[config.mk]
export PLATFORM = asap7
export DESIGN_NAME = issue_ctrl
export DESIGN_NICKNAME = d
export VERILOG_FILES = /design/src/rtl/issue_ctrl_pkg.sv /design/src/rtl/issue_ctrl_scoreboard.sv /design/src/rtl/issue_ctrl.sv
export SDC_FILE = /design/constraint.sdc
export NUM_CORES = 1
export LEC_CHECK = 0
export BUFFER_PORTS_ARGS = -buffer_cell BUFx2_ASAP7_75t_R
export CORE_MARGIN = 2
export CORE_UTILIZATION = 46
export CORNER = TC
export DETAILED_ROUTE_END_ITERATION = 8
export PLACE_DENSITY = 0.72
export SLEW_MARGIN = 20
export SYNTH_ARGS = -nofsm -noshare
export SYNTH_HDL_FRONTEND = slang
export SYNTH_SLANG_ARGS = --single-unit
[constraint.sdc]
# times in ps, capacitances in fF
create_clock -name clk -period 570 [get_ports clk]
set_clock_uncertainty 15 [all_clocks]
set_input_delay 57 -clock clk [delete_from_list [all_inputs] [get_ports clk]]
set_output_delay 57 -clock clk [all_outputs]
set_load 1 [all_outputs]
[src/rtl/issue_ctrl_pkg.sv]
// Public_Info: shared types and constants for the issue stage.
//   PC_set        - decoded instruction payload carried through issue
//   INST_*_BIT    - inst_type one-hot class bit positions
//   LOAD_USE_LAT_DEF - default cycles a load's rd stays busy after issue
package Public_Info;

   localparam int unsigned XLEN             = 32;
   localparam int unsigned REG_AW           = 5;
   localparam int unsigned NUM_REGS         = 32;
   localparam int unsigned INST_TYPE_W      = 10;
   localparam int unsigned BR_TYPE_W        = 4;

   localparam int unsigned INST_ALU_BIT     = 0;
   localparam int unsigned INST_MEM_BIT     = 1;
   localparam int unsigned INST_BR_BIT      = 2;
   localparam int unsigned INST_MUL_BIT     = 3;

   localparam int unsigned LOAD_USE_LAT_DEF = 2;

   typedef struct packed {
      logic [XLEN-1:0]        pc;
      logic [XLEN-1:0]        inst;
      logic [INST_TYPE_W-1:0] inst_type;
      logic [BR_TYPE_W-1:0]   br_type;
      logic [REG_AW-1:0]      rf_raddr1;
      logic [REG_AW-1:0]      rf_raddr2;
      logic [REG_AW-1:0]      rf_rd;
      logic                   rf_we;
      logic                   mem_we;
      logic                   o_valid;
   } PC_set;

   // Idle payload: everything zero except the class field, which reads as a plain ALU op.
   function automatic PC_set pc_set_idle();
      PC_set s;
      s           = '0;
      s.inst_type = INST_TYPE_W'(1);
      return s;
   endfunction

   // Load = memory op that reads memory and writes a nonzero rd.
   function automatic logic is_load(input PC_set s);
      return s.inst_type[INST_MEM_BIT] && !s.mem_we && s.rf_we && (s.rf_rd != '0);
   endfunction

   function automatic logic is_branch(input PC_set s);
      return (s.br_type != '0) || s.inst_type[INST_BR_BIT];
   endfunction

endpackage

[src/rtl/issue_ctrl_scoreboard.sv]
// issue_scoreboard: per-register load-use down-counters.
//   clk, rstn            - clock, async active-low reset
//   stall                - freezes all counters
//   set_en, set_addr     - a load issued this cycle; load its rd counter
//   qa_raddr1/2, qb_raddr1/2 - source queries for the two issue candidates
//   qa_busy1/2, qb_busy1/2   - combinational busy flags for those sources
module issue_scoreboard
   import Public_Info::*;
#(
   parameter int unsigned LOAD_USE_LAT = LOAD_USE_LAT_DEF
) (
   input  logic              clk,
   input  logic              rstn,
   input  logic              stall,
   input  logic              set_en,
   input  logic [REG_AW-1:0] set_addr,
   input  logic [REG_AW-1:0] qa_raddr1,
   input  logic [REG_AW-1:0] qa_raddr2,
   input  logic [REG_AW-1:0] qb_raddr1,
   input  logic [REG_AW-1:0] qb_raddr2,
   output logic              qa_busy1,
   output logic              qa_busy2,
   output logic              qb_busy1,
   output logic              qb_busy2
);

   localparam int unsigned CNT_W = (LOAD_USE_LAT < 1) ? 1 : $clog2(LOAD_USE_LAT + 1);

   logic [CNT_W-1:0] cnt_q [NUM_REGS];
   logic [CNT_W-1:0] cnt_d [NUM_REGS];

   // Decrement unless stalled; a same-edge set overrides the decrement. r0 stays 0.
   always_comb begin
      for (int unsigned r = 0; r < NUM_REGS; r++) begin
         cnt_d[r] = cnt_q[r];
         if (!stall && (cnt_q[r] != '0)) begin
            cnt_d[r] = cnt_q[r] - CNT_W'(1);
         end
         if (set_en && (set_addr == REG_AW'(r))) begin
            cnt_d[r] = CNT_W'(LOAD_USE_LAT);
         end
         if (r == 0) begin
            cnt_d[r] = '0;
         end
      end
   end

   always_ff @(posedge clk or negedge rstn) begin
      if (!rstn) begin
         for (int unsigned r = 0; r < NUM_REGS; r++) begin
            cnt_q[r] <= '0;
         end
      end else begin
         for (int unsigned r = 0; r < NUM_REGS; r++) begin
            cnt_q[r] <= cnt_d[r];
         end
      end
   end

   assign qa_busy1 = (qa_raddr1 != '0) && (cnt_q[qa_raddr1] != '0);
   assign qa_busy2 = (qa_raddr2 != '0) && (cnt_q[qa_raddr2] != '0);
   assign qb_busy1 = (qb_raddr1 != '0) && (cnt_q[qb_raddr1] != '0);
   assign qb_busy2 = (qb_raddr2 != '0) && (cnt_q[qb_raddr2] != '0);

endmodule

[src/rtl/issue_ctrl.sv]
// issue_ctrl: dual-issue pairing and load-use interlock for the two oldest
// issue-buffer entries.
//   clk, rstn                - clock, async active-low reset
//   i_PC_set_a, i_PC_set_b   - buffer head and second-oldest entry
//   i_is_valid               - {a valid, b valid}
//   flush_BR                 - branch mispredict flush (highest priority)
//   stall_DCache             - back-end freeze
//   o_usingNUM               - entries consumed this cycle (combinational)
//   o_PC_set_a, o_PC_set_b   - registered lane A / lane B payloads
//   o_issue_valid            - registered {lane A valid, lane B valid}
module issue_ctrl
   import Public_Info::*;
#(
   parameter int unsigned LOAD_USE_LAT = LOAD_USE_LAT_DEF
) (
   input  logic        clk,
   input  logic        rstn,
   input  PC_set       i_PC_set_a,
   input  PC_set       i_PC_set_b,
   input  logic [1:0]  i_is_valid,
   input  logic        flush_BR,
   input  logic        stall_DCache,
   output logic [1:0]  o_usingNUM,
   output PC_set       o_PC_set_a,
   output PC_set       o_PC_set_b,
   output logic [1:0]  o_issue_valid
);

   logic              a_busy1, a_busy2, b_busy1, b_busy2;
   logic              go;
   logic              issue_a, issue_b;
   logic              pair_raw, pair_struct, pair_shadow;
   logic              sb_set_en;
   logic [REG_AW-1:0] sb_set_addr;
   PC_set             lane_a_d, lane_b_d;

   issue_scoreboard #(
      .LOAD_USE_LAT (LOAD_USE_LAT)
   ) u_scoreboard (
      .clk       (clk),
      .rstn      (rstn),
      .stall     (stall_DCache),
      .set_en    (sb_set_en),
      .set_addr  (sb_set_addr),
      .qa_raddr1 (i_PC_set_a.rf_raddr1),
      .qa_raddr2 (i_PC_set_a.rf_raddr2),
      .qb_raddr1 (i_PC_set_b.rf_raddr1),
      .qb_raddr2 (i_PC_set_b.rf_raddr2),
      .qa_busy1  (a_busy1),
      .qa_busy2  (a_busy2),
      .qb_busy1  (b_busy1),
      .qb_busy2  (b_busy2)
   );

   // Issue decision; rstn gates it so nothing is consumed while in reset.
   always_comb begin
      go          = rstn && !flush_BR && !stall_DCache;
      issue_a     = go && i_is_valid[1] && !a_busy1 && !a_busy2;

      pair_raw    = i_PC_set_a.rf_we && (i_PC_set_a.rf_rd != '0) &&
                    ((i_PC_set_a.rf_rd == i_PC_set_b.rf_raddr1) ||
                     (i_PC_set_a.rf_rd == i_PC_set_b.rf_raddr2));
      pair_struct = (i_PC_set_a.inst_type[INST_MEM_BIT] && i_PC_set_b.inst_type[INST_MEM_BIT]) ||
                    (i_PC_set_a.inst_type[INST_BR_BIT]  && i_PC_set_b.inst_type[INST_BR_BIT])  ||
                    (i_PC_set_a.inst_type[INST_MUL_BIT] && i_PC_set_b.inst_type[INST_MUL_BIT]);
      pair_shadow = is_branch(i_PC_set_a);

      issue_b     = issue_a && i_is_valid[0] && !b_busy1 && !b_busy2 &&
                    !pair_raw && !pair_struct && !pair_shadow;

      o_usingNUM  = issue_b ? 2'd2 : (issue_a ? 2'd1 : 2'd0);
   end

   // At most one load issues per cycle (two mem ops never pair), so one set port suffices.
   always_comb begin
      sb_set_en   = 1'b0;
      sb_set_addr = i_PC_set_a.rf_rd;
      if (issue_a && is_load(i_PC_set_a)) begin
         sb_set_en   = 1'b1;
         sb_set_addr = i_PC_set_a.rf_rd;
      end else if (issue_b && is_load(i_PC_set_b)) begin
         sb_set_en   = 1'b1;
         sb_set_addr = i_PC_set_b.rf_rd;
      end
   end

   // Lane payloads carry their own valid bit in o_valid.
   always_comb begin
      lane_a_d         = i_PC_set_a;
      lane_a_d.o_valid = issue_a;
      lane_b_d         = i_PC_set_b;
      lane_b_d.o_valid = issue_b;
   end

   // Output registers: flush clears valids, stall holds, otherwise capture.
   always_ff @(posedge clk or negedge rstn) begin
      if (!rstn) begin
         o_issue_valid <= 2'b00;
         o_PC_set_a    <= pc_set_idle();
         o_PC_set_b    <= pc_set_idle();
      end else if (flush_BR) begin
         o_issue_valid <= 2'b00;
      end else if (!stall_DCache) begin
         o_issue_valid <= {issue_a, issue_b};
         o_PC_set_a    <= lane_a_d;
         o_PC_set_b    <= lane_b_d;
      end
   end

endmodule

After elaboration in Yosys (flattened, before gate mapping). Cells that the tools add are included.

Bits of input ports: 198. Flip-flop bits (word level): 256. Logic and storage cells: 388.

Mux-type cells: 82. Bitwise gates (word level): 6. Reduce and logical (&&, ||, !) cells: 179. Eq/ne operators: 34. $lt $le $gt $ge: 4. $add $sub $neg: 31.

Operators with widths (count): two-way mux 2 bit (73); nonzero test 2 bit (66); logical AND 1 bit (90); == test 5 bit, second input constant (16); subtractor 2 x 1 -> 2 bit, second input constant (31); binary-select mux 2 bit (select 5 bit) (4); == test 5 x 4 -> 1 bit, second input constant (8); nonzero test 5 bit (6); greater-or-equal comparator 6 bit, second input constant (4); NOT 5 -> 6 bit (4); == test 5 x 3 -> 1 bit, second input constant (4); zero test 1 bit (11); == test 5 x 2 -> 1 bit, second input constant (2); == test 5 bit (2); two-way mux 5 bit (2); == test 5 x 1 -> 1 bit, second input constant (1); logical OR 1 bit (4); nonzero test 4 bit (1); two-way mux 1 bit (3); inequality test 2 bit, second input constant (1); NOT 1 bit (2); AND reduction 2 bit (1).

Depth between registers and ports, before layout. Gate-level depths: netlist (run 1).

Depth in word-level cells: 21. Mapped depth: 13. Mapped depth without buffers: 9.

Cells and area by module. Synthesis (run 1) repeated with hierarchy kept, for this count alone.

Cells, all modules: 1433. Area, all modules: 195.489 sq um.

Modules (own cells, without submodules): issue_ctrl (cells an instance 873, area an instance 124.732 sq um, sequential area each 73.542 sq um, instances 1); issue_scoreboard (cells an instance 560, area an instance 70.757 sq um, sequential area each 23.503 sq um, instances 1).

Least setup slack after synthesis (run 1). Ideal clock, no wire load.

Path type: reg-to-reg. From: register u_scoreboard.cnt_q[52] in the netlist's numbering. To: register u_scoreboard.cnt_q[12] in the netlist's numbering. Setup slack: 141.4 ps. Arrival: 394.8 ps. Path buffers: 2. Data required time: 536.2 ps. Cell stages (with the launch flop): 12. Period minus slack after synthesis: 428.6 ps. Cells stage by stage: DFFASRHQNx1 AND3x1 AO211x2 OA211x2 OR4x1 OA211x2 NAND3x1 BUFx3 OR3x2 OA31x2 BUFx12f OA21x2.

Cells in the longest elaborated chain, start to end: 20. Elaborated cells between the ends (all ways): 42. Classes of those cells: eq/ne: 1; mux: 17; reduce/logical: 24.

Ends and longest elaborated chain: from (decl) (RTL line issue_ctrl_scoreboard.sv:29) `logic [CNT_W-1:0] cnt_q [NUM_REGS];`; from (signal, indexed assignment) (RTL line issue_ctrl_scoreboard.sv:55) `cnt_q[r] <= cnt_d[r];`; binary-select mux 2 bit (select 5 bit) (RTL line issue_ctrl_scoreboard.sv:60) `assign qa_busy1 = (qa_raddr1 != '0) && (cnt_q[qa_raddr1] != '0);`; two-way mux 2 bit (implied by the code) (2 in a row) (RTL line issue_ctrl_scoreboard.sv:60); nonzero test 2 bit (RTL line issue_ctrl_scoreboard.sv:60); logical AND 1 bit (RTL line issue_ctrl_scoreboard.sv:60); zero test 1 bit (RTL line issue_ctrl.sv:58) `issue_a = go && i_is_valid[1] && !a_busy1 && !a_busy2;`; logical AND 1 bit (2 in a row) (RTL line issue_ctrl.sv:58); logical AND 1 bit (4 in a row) (RTL line issue_ctrl.sv:68) `issue_b = issue_a && i_is_valid[0] && !b_busy1 && !b_busy2 &&`; logical AND 1 bit (2 in a row) (RTL line issue_ctrl.sv:69) `!pair_raw && !pair_struct && !pair_shadow;`; logical AND 1 bit (RTL line issue_ctrl.sv:81) `end else if (issue_b && is_load(i_PC_set_b)) begin`; two-way mux 5 bit (RTL line issue_ctrl.sv:81); two-way mux 5 bit (RTL line issue_ctrl.sv:78) `if (issue_a && is_load(i_PC_set_a)) begin`; == test 5 bit (RTL line issue_ctrl_scoreboard.sv:39) `if (set_en && (set_addr == REG_AW'(r))) begin`; logical AND 1 bit (*) (RTL line issue_ctrl_scoreboard.sv:39); two-way mux 2 bit / nonzero test 2 bit (equally long branches).

Every way passes the cells marked *; elsewhere a longest branch is shown, timed or not. The select of a mux whose other input is x is not followed. A chain may end at the register's enable or synchronous reset.

Worst setup path in the final report (run 1).
From: register u_scoreboard.cnt_q[52] in the netlist's numbering. To: output o_usingNUM[1].

Cells in the longest elaborated chain, start to end: 15. Elaborated cells between the ends (all ways): 33. Classes of those cells: mux: 13; reduce/logical: 20.

Ends and longest elaborated chain: binary-select mux 2 bit (select 5 bit) (RTL line issue_ctrl_scoreboard.sv:60); two-way mux 2 bit (implied by the code) (2 in a row) (RTL line issue_ctrl_scoreboard.sv:60); nonzero test 2 bit (RTL line issue_ctrl_scoreboard.sv:60); logical AND 1 bit (RTL line issue_ctrl_scoreboard.sv:60); zero test 1 bit (RTL line issue_ctrl.sv:58); logical AND 1 bit (2 in a row) (RTL line issue_ctrl.sv:58); logical AND 1 bit (2 in a row) (RTL line issue_ctrl.sv:68); logical AND 1 bit (*) (2 in a row) (RTL line issue_ctrl.sv:68); logical AND 1 bit (*) (2 in a row) (RTL line issue_ctrl.sv:69); two-way mux 2 bit (*) (RTL line issue_ctrl.sv:71) `o_usingNUM = issue_b ? 2'd2 : (issue_a ? 2'd1 : 2'd0);`; to (decl) (RTL line issue_ctrl.sv:23) `output logic [1:0] o_usingNUM,`.

Marked as above.

==> summary.md, run 1 <==
| Metric | Value |
|---|---|
| Port bufs | 391 |
| Crit. Startpoint | u_scoreboard.cnt_q[52]$_DFFE_PN0P_ |
| Antenna viol nets, final | 0 |
| Synth Warn # | 1 |
| Final core occ | between 60% and 70% |
| Leakage power | around 200 nW |
| Routed M4 length | between 1000 and 1500 um |
| PwrDens | 4879 nW/um2 |
| Rows | 76 |
| Final net count | between 2,000 and 3,000 |
| CTS root buffer | BUFx4 |
| Cell depth of the worst setup path | 9 |
| Antenna cells | 0 |
| CTS H-tree depth | 1 |
| CP max FO | 13 |
| CTS tree | built |
| Period utilisation layout | 94.71% |
| Mapped cell area | 197.7 um2 |
| RSZ-0062 raised after global routing | false |
| Post-DP HPWL | approximately 4400 um |
| Launch point of the worst reg-to-reg path | u_scoreboard.cnt_q[52]$_DFFE_PN0P_ |
| Sum of negative setup slack | 0 ps |
| CP cell instances | AND3x1, AO211x2, OA211x2, OR4x1, OA211x2, NAND3x2, OR2x2, INVx1, BUFx2 |
| Commonest non-fill, non-tap cell in the layout | BUFx2 |
| HP Class | in2reg |
| Worst Tran Pin Value | approximately 280 ps |
| Core Box Area | approximately 420 um2 |
| Outcome | finished clean |
| CTS Buffer Depth | 3 |
| Fillers | 1,864 |
| Post-route DRC | 0 |
| Tot GR Track Use | 12.56% |
| Final min period | approximately 540 ps |
| DR pass1 iterations | 4 |
| Top Ports | about 390 |
| Num CTS Buffers | 31 |
| Yosys cell types | 39 |
| WL M2 | 2014 um |
| DP Area | roughly 240 um2 |
| Hold Crit Depth | 4 |
| Buf/Inv on CP | 2 |
| Top cell by count, worst path | OA211x2 |
| Vias per cell | 6.880 |
| Setup violators final | 0 |
| Die Area | around 610 um2 |
| Worst Setup End Kind | output port |
| TritonCTS Sinks | ~260 |
| Critical path launch point type | flop |
| Fmax | about 1900 MHz |
| Initial drt markers | 490 |
| Worst Path Arrival | approximately 470 ps |
| Sequential area share after synthesis | 49.09% |
| Post-CTS Setup Inserts | 0 |
| Die width | approximately 25 um |
| CP peak stage delay | a little under 80 ps |
| Pin count of the biggest net entering global routing | between 150 and 200 |
| Main flop type after synthesis | DFFASRHQNx1 |
| First-pass GRT wire length | about 10000 um |
| Die H | approximately 25 um |
| GPL Wtd Cong | 0.6059 |
| Avg Inst Size Synth | between 0.1 and 0.15 um2 |
| Final Cell Area | about 290 um2 |
| CP max-delay cell | DFFASRHQNx1 |
| Vias in the first global route | between 15,000 and 20,000 |
| Worst vdd ir | 2.491 mV |
| Syn Inst Count | between 1,000 and 1,500 |
| Crit path max-delay family | simple AND/OR/NAND/NOR gates |
| Yosys reg bits | between 200 and 300 |
| Post-detailed-route wirelength per cell | between 2 and 2.5 um |
| Vias | around 19,000 |
| CP Class | reg2out |
| Max-Cap Viols | 0 |
| Hold_sp | i_PC_set_a[6] |
| Routed wl M3 | approximately 3300 um |
| Area grow syn2layout | 44.30% |
| Worst R2R Path Depth | 9 |
| Skew-Pair Late Insertion Delay | between 100 and 150 ps |
| Final hold violation count | 0 |
| Aggregate routed wire length | between 6000 and 7000 um |
| Starting density of the core | a little under half |
| FFs w/ async S/R, synth | 100.0% |
| Critical Path RT | around 500 ps |
| Slew margin rel. | approximately an eighth |
| Share of layout cells above drive strength 1 | roughly 43% |
| Max Transition Viols Final | 0 |
| Most frequent cells in the layout | 940 x BUFx2, 256 x INVx1, 256 x DFFASRHQNx1, 256 x TIEHIx1, 253 x AO21x1 |
| Final worst slack | between 30 and 40 ps |
| Setup WS pre-CTS | around 59 ps |
| Clock-pin slew on the worst setup and hold paths | around 17 ps |
| GR Overflow Total | 0 |
==> per-layer routing <==
metal	part of all wire, %	track usage [%]
M2	29	26.00
M3	49	25.59
M4	17	5.964
M5	5.3	4.043
M6	0	0
M7	0	0
==> worst register-to-register path, stage by stage, from the launching register on <==
cell and delay [ps]:
DFFASRHQNx1 80, AND3x1 28, AO211x2 23, OA211x2 35, OR4x1 37, OA211x2 45
NAND3x2 41, OR3x2 34, OA31x2 65, OA21x2 45
==> registers in the layout (all words and copies together), names as in the netlist <==
| name | flops |
|---|---|
| u_scoreboard.cnt_q | 62 |
| o_PC_set_b | 96 |
| o_PC_set_a | 96 |
| o_issue_valid | 2 |
==> kinds of logic (layout without fill, tap and decap cells) <==
family | Yosys count | count (layout) | synth area share [%]
AOI/OAI and AO/OA | 417 | 417 | 21.45
and+or+nand+nor | 402 | 402 | 18.67
buffers and inverters | 352 | 1271 | 9.956
DFF | 256 | 256 | 49.09
xor gates and xnor gates | 10 | 10 | 0.8186
other | 1 | 256 | 0.02213
==> stage by stage <==
stage          power (mW)  hold WS, ps  std cells
2_1_floorplan      0.6729        15.33       1693
3_3_place_gp       0.7910        42.28       2160
3_5_place_dp       0.7939        42.75       2160
4_1_cts             1.358       -43.03       2661
5_1_grt             1.431      -0.2465       2764
6_report            1.392        7.555       2764
==> cell type report <==
class | count | area [um2] | share of cell area [%]
flip-flops and latches | 256 | 97.04 | 34.02
multi-input cells | 829 | 81.05 | 28.41
repair buffers | 954 | 71.00 | 24.89
inverters | 260 | 11.43 | 4.007
tie cells | 256 | 11.20 | 3.925
clock buffers | 55 | 8.967 | 3.143
well taps | 152 | 4.432 | 1.554
clock inverters | 2 | 0.1458 | 0.05111
==> worst paths after layout <==
kind	slack, ps	endpoint
min in group asynchronous	17	o_PC_set_a[50]$_DFFE_PN0P_
setup / recovery	30	o_usingNUM[1]
max in group asynchronous	334	o_PC_set_b[22]$_DFFE_PN1P_
hold / removal	8	o_PC_set_a[6]$_DFFE_PN0P_
hold reg to reg	43	o_PC_set_b[0]$_DFFE_PN0P_
setup reg to reg	100	u_scoreboard.cnt_q[20]$_DFFE_PN0P_
==> power by group <==
part	total (mW)	switching, mW	internal, mW
logic	0.404	0.191	0.212
registers	0.493	0.0414	0.451
clock network	0.496	0.196	0.300
total	1.39	0.429	0.963
==> synth_stat cells (8+ instances only) <==
cell type      n  area [um2]
DFFASRHQNx1  256       97.04
OR2x2          8      0.6998
INVx1        257       11.24
BUFx6f         9       1.312
BUFx2         63       4.593
AND3x1        64       5.599
AND2x2        17       1.487
OR3x1         41       3.587
NOR2x1       200       17.50
OAI21x1       61       7.115
XNOR2x2        9       1.443
OR4x1         15       1.531
OA211x2       15       1.750
NAND2x1       21       1.837
BUFx3         14       1.225
OR5x1         10       1.166
AO22x1         8       1.050
AOI211x1      16       2.799
AO21x1       253       22.13
AOI21x1       10       1.166
OA21x2        41       4.184
AND4x1         9      0.9185
NAND3x1       13       2.085
==> what timing repair did <==
| action | CTS | global route |
|---|---|---|
| hold buffers | 444 | 101 |
| endpoints found under the hold margin | 253 | 44 |
| endpoints found under the setup margin | 1 | 0 |
(Power assumes the default switching activity.)
==> inputs of run 2 (changes only) <==
--- a/config.mk
+++ b/config.mk
@@ -6,11 +6,13 @@
 export NUM_CORES = 1
 export LEC_CHECK = 0
 export BUFFER_PORTS_ARGS = -buffer_cell BUFx2_ASAP7_75t_R
+export CELL_PAD_IN_SITES_DETAIL_PLACEMENT = 0
+export CELL_PAD_IN_SITES_GLOBAL_PLACEMENT = 1
 export CORE_MARGIN = 2
-export CORE_UTILIZATION = 46
+export CORE_UTILIZATION = 43
 export CORNER = TC
 export DETAILED_ROUTE_END_ITERATION = 8
-export PLACE_DENSITY = 0.72
+export PLACE_DENSITY_LB_ADDON = 0.1
 export SLEW_MARGIN = 20
 export SYNTH_ARGS = -nofsm -noshare
 export SYNTH_HDL_FRONTEND = slang
==> summary.md, run 2 (synthesized netlist as in run 1, its figures left out) <==
| Metric | Value |
|---|---|
| Outcome | finished clean |
| Die width | 25.44 um (+2.9%) |
| Most frequent cells in the layout | 741 x BUFx2, 256 x INVx1, 256 x DFFASRHQNx1, 256 x TIEHIx1, 253 x AO21x1 |
| Worst vdd ir | 2.953 mV (+19%) |
| Tot GR Track Use | 10.45% (-2.1 points) |
| Post-detailed-route wirelength per cell | 2.323 um (-6.7%) |
| Vias | 16,840 (-11%) |
| Clock-pin slew on the worst setup and hold paths | 17 ps (about the same) |
| Core Box Area | 450.3 um2 (+6.4%) |
| Vias per cell | 6.621 (-3.8%) |
| Routed wl M3 | 2710 um (-19%) |
| Num CTS Buffers | 16 (-48%) |
| GPL Wtd Cong | 0.5814 (-4.0%) |
| Top Ports | 394 (unchanged) |
| Multi-input gate area | 80.92 um2 (-0.16%) |
| Share of layout cells above drive strength 1 | 37.24% (-5.4 points) |
| CP peak stage delay | 81 ps (+2 ps) |
| Skew-Pair Late Insertion Delay | 86 ps (-19 ps) |
| Leakage power | 186.0 nW (-7.5%) |
| Fmax | 1851 MHz (about the same) |
| Worst Tran Pin Value | 244.9 ps (-34.06 ps) |
| Initial drt markers | 377 (-23%) |
| First-pass GRT wire length | 8713 um (-11%) |
| Starting density of the core | 43.90% (-2.8 points) |
| Worst Path Arrival | 468 ps (about the same) |
| Max-Cap Viols | 0 (unchanged) |
| Top layer in use | M5 |
| Final core occ | 59.75% (-7.6 points) |
| CP max-delay cell | DFFASRHQNx1 |
| Max Transition Viols Final | 0 (unchanged) |
| Critical path launch point type | flop |
| Area grow syn2layout | 36.12% |
| Port bufs | 391 (unchanged) |
| Post-route DRC | 0 (unchanged) |
| Critical Path RT | 498 ps (about the same) |
| Post-DP HPWL | 4247 um (-3.1%) |
| Slew margin rel. | 23.48% (+11 points) |
| TritonCTS Sinks | 256 (unchanged) |
| Antenna viol nets, final | 0 (unchanged) |
| Worst Setup End Kind | output port |
| DR pass1 iterations | 4 (unchanged) |
| Antenna cells | 0 (unchanged) |
| GR Overflow Total | 0 (unchanged) |
| Aggregate routed wire length | 5908 um (-14%) |
| WL M2 | 2163 um (+7.4%) |
| PwrDens | 4651 nW/um2 (-4.7%) |
| R2R setup slack | 78 ps (-21 ps) |
| Fillers | 2,561 (+37%) |
| Final net count | 2,575 (-7.6%) |
| HP Class | in2reg |
| CP Class | reg2out |
| Top cell by count, worst path | OA211x2 |
| Rows | 78 (+2.6%) |
| CTS Buffer Depth | 3 (unchanged) |
| Largest regs | o_PC_set_a x96, o_PC_set_b x96, u_scoreboard.cnt_q x62 |
| Final min period | 540.2 ps (+0.3619 ps) |
| Sum of negative setup slack | 0 ps (unchanged) |
| Crit path max-delay family | simple AND/OR/NAND/NOR gates |
| Vias in the first global route | 15,180 (-7.9%) |
| Commonest non-fill, non-tap cell in the layout | BUFx2 |
| CP max FO | 13 (unchanged) |
| Pin count of the biggest net entering global routing | 166 (-11%) |
| CTS tree | built |
| Die Area | 647.2 um2 (+5.8%) |
| Setup violators final | 0 (unchanged) |
| Buf/Inv on CP | 2 (unchanged) |
| Final hold violation count | 0 (unchanged) |
| Routed M4 length | 724 um (-38%) |
| CTS root buffer | BUFx8 |
| Register Area | 97.04 um2 (unchanged) |
| Die H | 25.44 um (+2.9%) |
| RSZ-0062 raised after global routing | false |
| CP cell instances | AND3x1, AO211x2, OA211x2, OR4x1, OA211x2, NAND3x1, OR2x2, INVx1, BUFx2 |
| Period utilisation layout | 94.77% (about the same) |
| CTS H-tree depth | 1 (unchanged) |
run 2: cell count changes in the layout (fill, tap and decap cells not counted):
cell	before	now
BUFx10	7	5
BUFx16f	0	14
BUFx2	940	741
BUFx24	2	4
BUFx3	12	8
BUFx4	3	0
BUFx6f	3	4
BUFx8	42	6
INVx4	0	1
INVx5	0	1
NAND3x1	12	13
NAND3x2	1	0
run 2: routing by layer:
layer	vias up	global-route usage [%]
M6	0	0
M1	6266	-
M2	9118	24.18
M3	1185	20.57
M5	0	2.881
M4	268	3.640
M7	-	0
run 2: cell type report:
class / count / area share (%)
inverter: 260 / 4.248
clock inverter: 4 / 0.1246
tie: 256 / 4.161
multi-input combinational: 829 / 30.07
sequential: 256 / 36.06
clock buffer: 24 / 2.324
tap: 156 / 1.691
timing repair buffer: 758 / 21.32
run 2: path summary, 6_finish.rpt:
check                                                   start                            endpoint  cells after the start
setup / recovery           u_scoreboard.cnt_q[52]$_DFFE_PN0P_                       o_usingNUM[1]                      9
hold / removal                                 i_PC_set_b[14]          o_PC_set_b[14]$_DFFE_PN0P_                      2
setup reg to reg           u_scoreboard.cnt_q[52]$_DFFE_PN0P_  u_scoreboard.cnt_q[44]$_DFFE_PN0P_                      9
hold reg to reg                     o_PC_set_b[0]$_DFFE_PN0P_           o_PC_set_b[0]$_DFFE_PN0P_                      1
max in group asynchronous                                rstn          o_PC_set_b[37]$_DFFE_PN0P_                      4
min in group asynchronous                                rstn          o_PC_set_b[58]$_DFFE_PN0P_                      3
run 2: where the power goes:
group | switching (mW) | total (mW) | internal, mW | leakage (nW)
sequential | 0.0379 | 0.489 | 0.451 | 41.8
clock | 0.191 | 0.423 | 0.232 | 10.0
combinational | 0.165 | 0.339 | 0.174 | 134
total | 0.394 | 1.25 | 0.858 | 186
run 2: worst reg2reg max path, stage by stage, from the launching register on:
cell and delay, ps:
DFFASRHQNx1 81, AND3x1 29, AO211x2 23, OA211x2 35, OR4x1 37, OA211x2 42
NAND3x1 56, OR3x2 39, OA31x2 65, OA21x2 47
run 2: repair_timing:
item / in CTS / in global routing
setup buffers: 0 / 0
endpoints found under the hold margin: 228 / 0
hold buffers: 350 / 0
gates resized for setup: 0 / 0
run 2: per-stage QoR:
step           power (mW)  hold WS [ps]  area, um2  setup WS [ps]  std cells
6_report            1.252         4.550      269.1          29.80       2543
3_5_place_dp       0.7920         42.48      235.2          52.03       2161
5_1_grt             1.294        0.1483      269.1          12.56       2543
2_1_floorplan      0.6729         15.33      208.8          141.4       1693
3_3_place_gp       0.7899         41.68      235.2          57.38       2161
4_1_cts             1.257        0.7775      267.3          25.16       2539
==> inputs of run 3 (changes only) <==
--- a/config.mk
+++ b/config.mk
@@ -7,9 +7,9 @@
 export LEC_CHECK = 0
 export BUFFER_PORTS_ARGS = -buffer_cell BUFx2_ASAP7_75t_R
 export CELL_PAD_IN_SITES_DETAIL_PLACEMENT = 0
-export CELL_PAD_IN_SITES_GLOBAL_PLACEMENT = 1
+export CELL_PAD_IN_SITES_GLOBAL_PLACEMENT = 2
 export CORE_MARGIN = 2
-export CORE_UTILIZATION = 43
+export CORE_UTILIZATION = 35
 export CORNER = TC
 export DETAILED_ROUTE_END_ITERATION = 8
 export PLACE_DENSITY_LB_ADDON = 0.1
==> summary.md, run 3 (synthesized netlist as in run 1, its figures left out) <==
| Metric | Value |
|---|---|
| CP max-delay cell | DFFASRHQNx1 |
| Worst Setup End Kind | output port |
| Antenna cells | 0 (unchanged) |
| Critical Path RT | 498 ps (about the same) |
| Clock-pin slew on the worst setup and hold paths | 18 ps (about the same) |
| Port bufs | 391 (unchanged) |
| Register Area | 97.04 um2 (unchanged) |
| First-pass GRT wire length | 9075 um (+4.2%) |
| Period utilisation layout | 92.61% (-2.2 points) |
| RSZ-0062 raised after global routing | false |
| Die Area | 771.0 um2 (+19%) |
| Routed M4 length | 708 um (-2.2%) |
| Crit path max-delay family | simple AND/OR/NAND/NOR gates |
| Max-Cap Viols | 0 (unchanged) |
| GPL Wtd Cong | 0.5590 (-3.9%) |
| R2R setup slack | 90 ps (+12 ps) |
| Most frequent cells in the layout | 754 x BUFx2, 256 x INVx1, 256 x DFFASRHQNx1, 256 x TIEHIx1, 253 x AO21x1 |
| Setup violators final | 0 (unchanged) |
| Post-detailed-route wirelength per cell | 2.424 um (+4.3%) |
| Final hold violation count | 0 (unchanged) |
| CTS tree | built |
| Die width | 27.77 um (+9.1%) |
| Fillers | 3,082 (+20%) |
| Rows | 87 (+12%) |
| Final net count | 2,592 (+0.66%) |
| Post-DP HPWL | 4565 um (+7.5%) |
| Vias | 16,820 (-0.12%) |
| Post-route DRC | 0 (unchanged) |
| Vias in the first global route | 15,070 (-0.72%) |
| Starting density of the core | 35.50% (-8.4 points) |
| TritonCTS Sinks | 256 (unchanged) |
| Fmax | 1894 MHz (+2.3%) |
| GR Overflow Total | 0 (unchanged) |
| Final min period | 527.9 ps (-12.31 ps) |
| Multi-input gate area | 81.05 um2 (+0.16%) |
| PwrDens | 4640 nW/um2 (-0.23%) |
| CTS root buffer | BUFx8 |
| DP Area | 236.0 um2 (+0.31%) |
| CTS H-tree depth | 1 (unchanged) |
| Worst Tran Pin Value | 247.0 ps (+2.116 ps) |
| CP peak stage delay | 86 ps (+5 ps) |
| Commonest non-fill, non-tap cell in the layout | BUFx2 |
| DR pass1 iterations | 4 (unchanged) |
| HP Class | in2reg |
| CP cell instances | NAND3x1, OA211x2, OR4x1, AND3x1, AND2x2, OR5x1, OR2x2, INVx1, BUFx2 |
| CP Class | reg2out |
| Num CTS Buffers | 17 (+1) |
| Tot GR Track Use | 9.317% (-1.1 points) |
| Top Ports | 394 (unchanged) |
| Vias per cell | 6.520 (-1.5%) |
| Final cell count without fillers | 2,579 (+1.4%) |
| Leakage power | 187.8 nW (+0.98%) |
| CP max FO | 8 (-5) |
| Final Cell Area | 271.5 um2 (+0.90%) |
| Buf/Inv on CP | 2 (unchanged) |
| Share of layout cells above drive strength 1 | 37.75% (+0.51 points) |
| Routed wl M3 | 2812 um (+3.8%) |
| Aggregate routed wire length | 6252 um (+5.8%) |
| Max Transition Viols Final | 0 (unchanged) |
| Area grow syn2layout | 37.35% |
| Worst Path Arrival | 456 ps (-12 ps) |
| Slew margin rel. | 22.82% (-0.66 points) |
| Sum of negative setup slack | 0 ps (unchanged) |
| CTS Buffer Depth | 3 (unchanged) |
| Core Box Area | 556.9 um2 (+24%) |
| Critical path launch point type | flop |
| Dpl cells | 2,182 (+0.97%) |
| Antenna viol nets, final | 0 (unchanged) |
| Outcome | finished clean |
| Worst vdd ir | 1.945 mV (-34%) |
| Initial drt markers | 336 (-11%) |
| Largest regs | o_PC_set_a x96, o_PC_set_b x96, u_scoreboard.cnt_q x62 |
| WL M2 | 2434 um (+13%) |
| Die H | 27.77 um (+9.1%) |
| Pin count of the biggest net entering global routing | 161 (-3.0%) |
| Skew-Pair Late Insertion Delay | 89 ps (+2 ps) |
[run 3: per-layer routing]
metal	global-route usage [%]	vias to the layer above	part of all wire [%]
M5	2.409	2	4.8
M7	0	-	0
M4	3.448	247	11
M1	-	6299	-
M6	0	0	0
M3	18.05	993	45
M2	21.80	9275	39
[run 3: per-stage QoR]
| step | util (%) | total power, mW | hold slack [ps] | worst slack (ps) |
|---|---|---|---|---|
| after floorplan | - | 0.6729 | 15.33 | 141.4 |
| after global placement | 42.37 | 0.7926 | 41.79 | 49.20 |
| after detailed placement | 42.37 | 0.7938 | 42.65 | 48.22 |
| after CTS | 48.30 | 1.267 | 0.1271 | 12.06 |
| after global routing | 48.76 | 1.307 | 0.9490 | 23.70 |
| final | 48.76 | 1.260 | 5.145 | 42.11 |
[run 3: cell type report]
type | count | area share, %
flip-flops and latches | 256 | 35.74
multi-input cells | 829 | 29.85
repair buffers | 774 | 21.68
inverters | 260 | 4.210
tie cells | 256 | 4.124
clock buffers | 24 | 2.245
well taps | 174 | 1.869
clock inverters | 6 | 0.2792
[run 3: final timing paths]
check | start | to | cells after the start
max | u_scoreboard.cnt_q[0]$_DFFE_PN0P_ | o_usingNUM[1] | 9
min | i_PC_set_b[55] | o_PC_set_b[55]$_DFFE_PN0P_ | 4
max reg2reg | u_scoreboard.cnt_q[0]$_DFFE_PN0P_ | u_scoreboard.cnt_q[50]$_DFFE_PN0P_ | 9
min reg2reg | o_PC_set_a[0]$_DFFE_PN0P_ | o_PC_set_a[0]$_DFFE_PN0P_ | 1
max in group asynchronous | rstn | o_PC_set_b[22]$_DFFE_PN1P_ | 5
min in group asynchronous | rstn | o_PC_set_a[29]$_DFFE_PN0P_ | 4
[run 3: worst min-delay path: stages]
cell and delay (ps):
BUFx2 15, BUFx2 17, BUFx2 17, AO21x1 19
[run 3: where the power goes]
part	leakage, nW	total (mW)	switching, mW	internal [mW]
sequential	41.8	0.489	0.0377	0.451
clock	10.0	0.428	0.200	0.227
combinational	136	0.343	0.166	0.177
total	188	1.26	0.404	0.855
[run 3: timing repair]
action / CTS / global route
setup endpoints to repair: 0 / 1
hold endpoints to repair: 233 / 6
hold buffers: 359 / 3
setup buffers: 0 / 0
gates resized for setup: 0 / 1
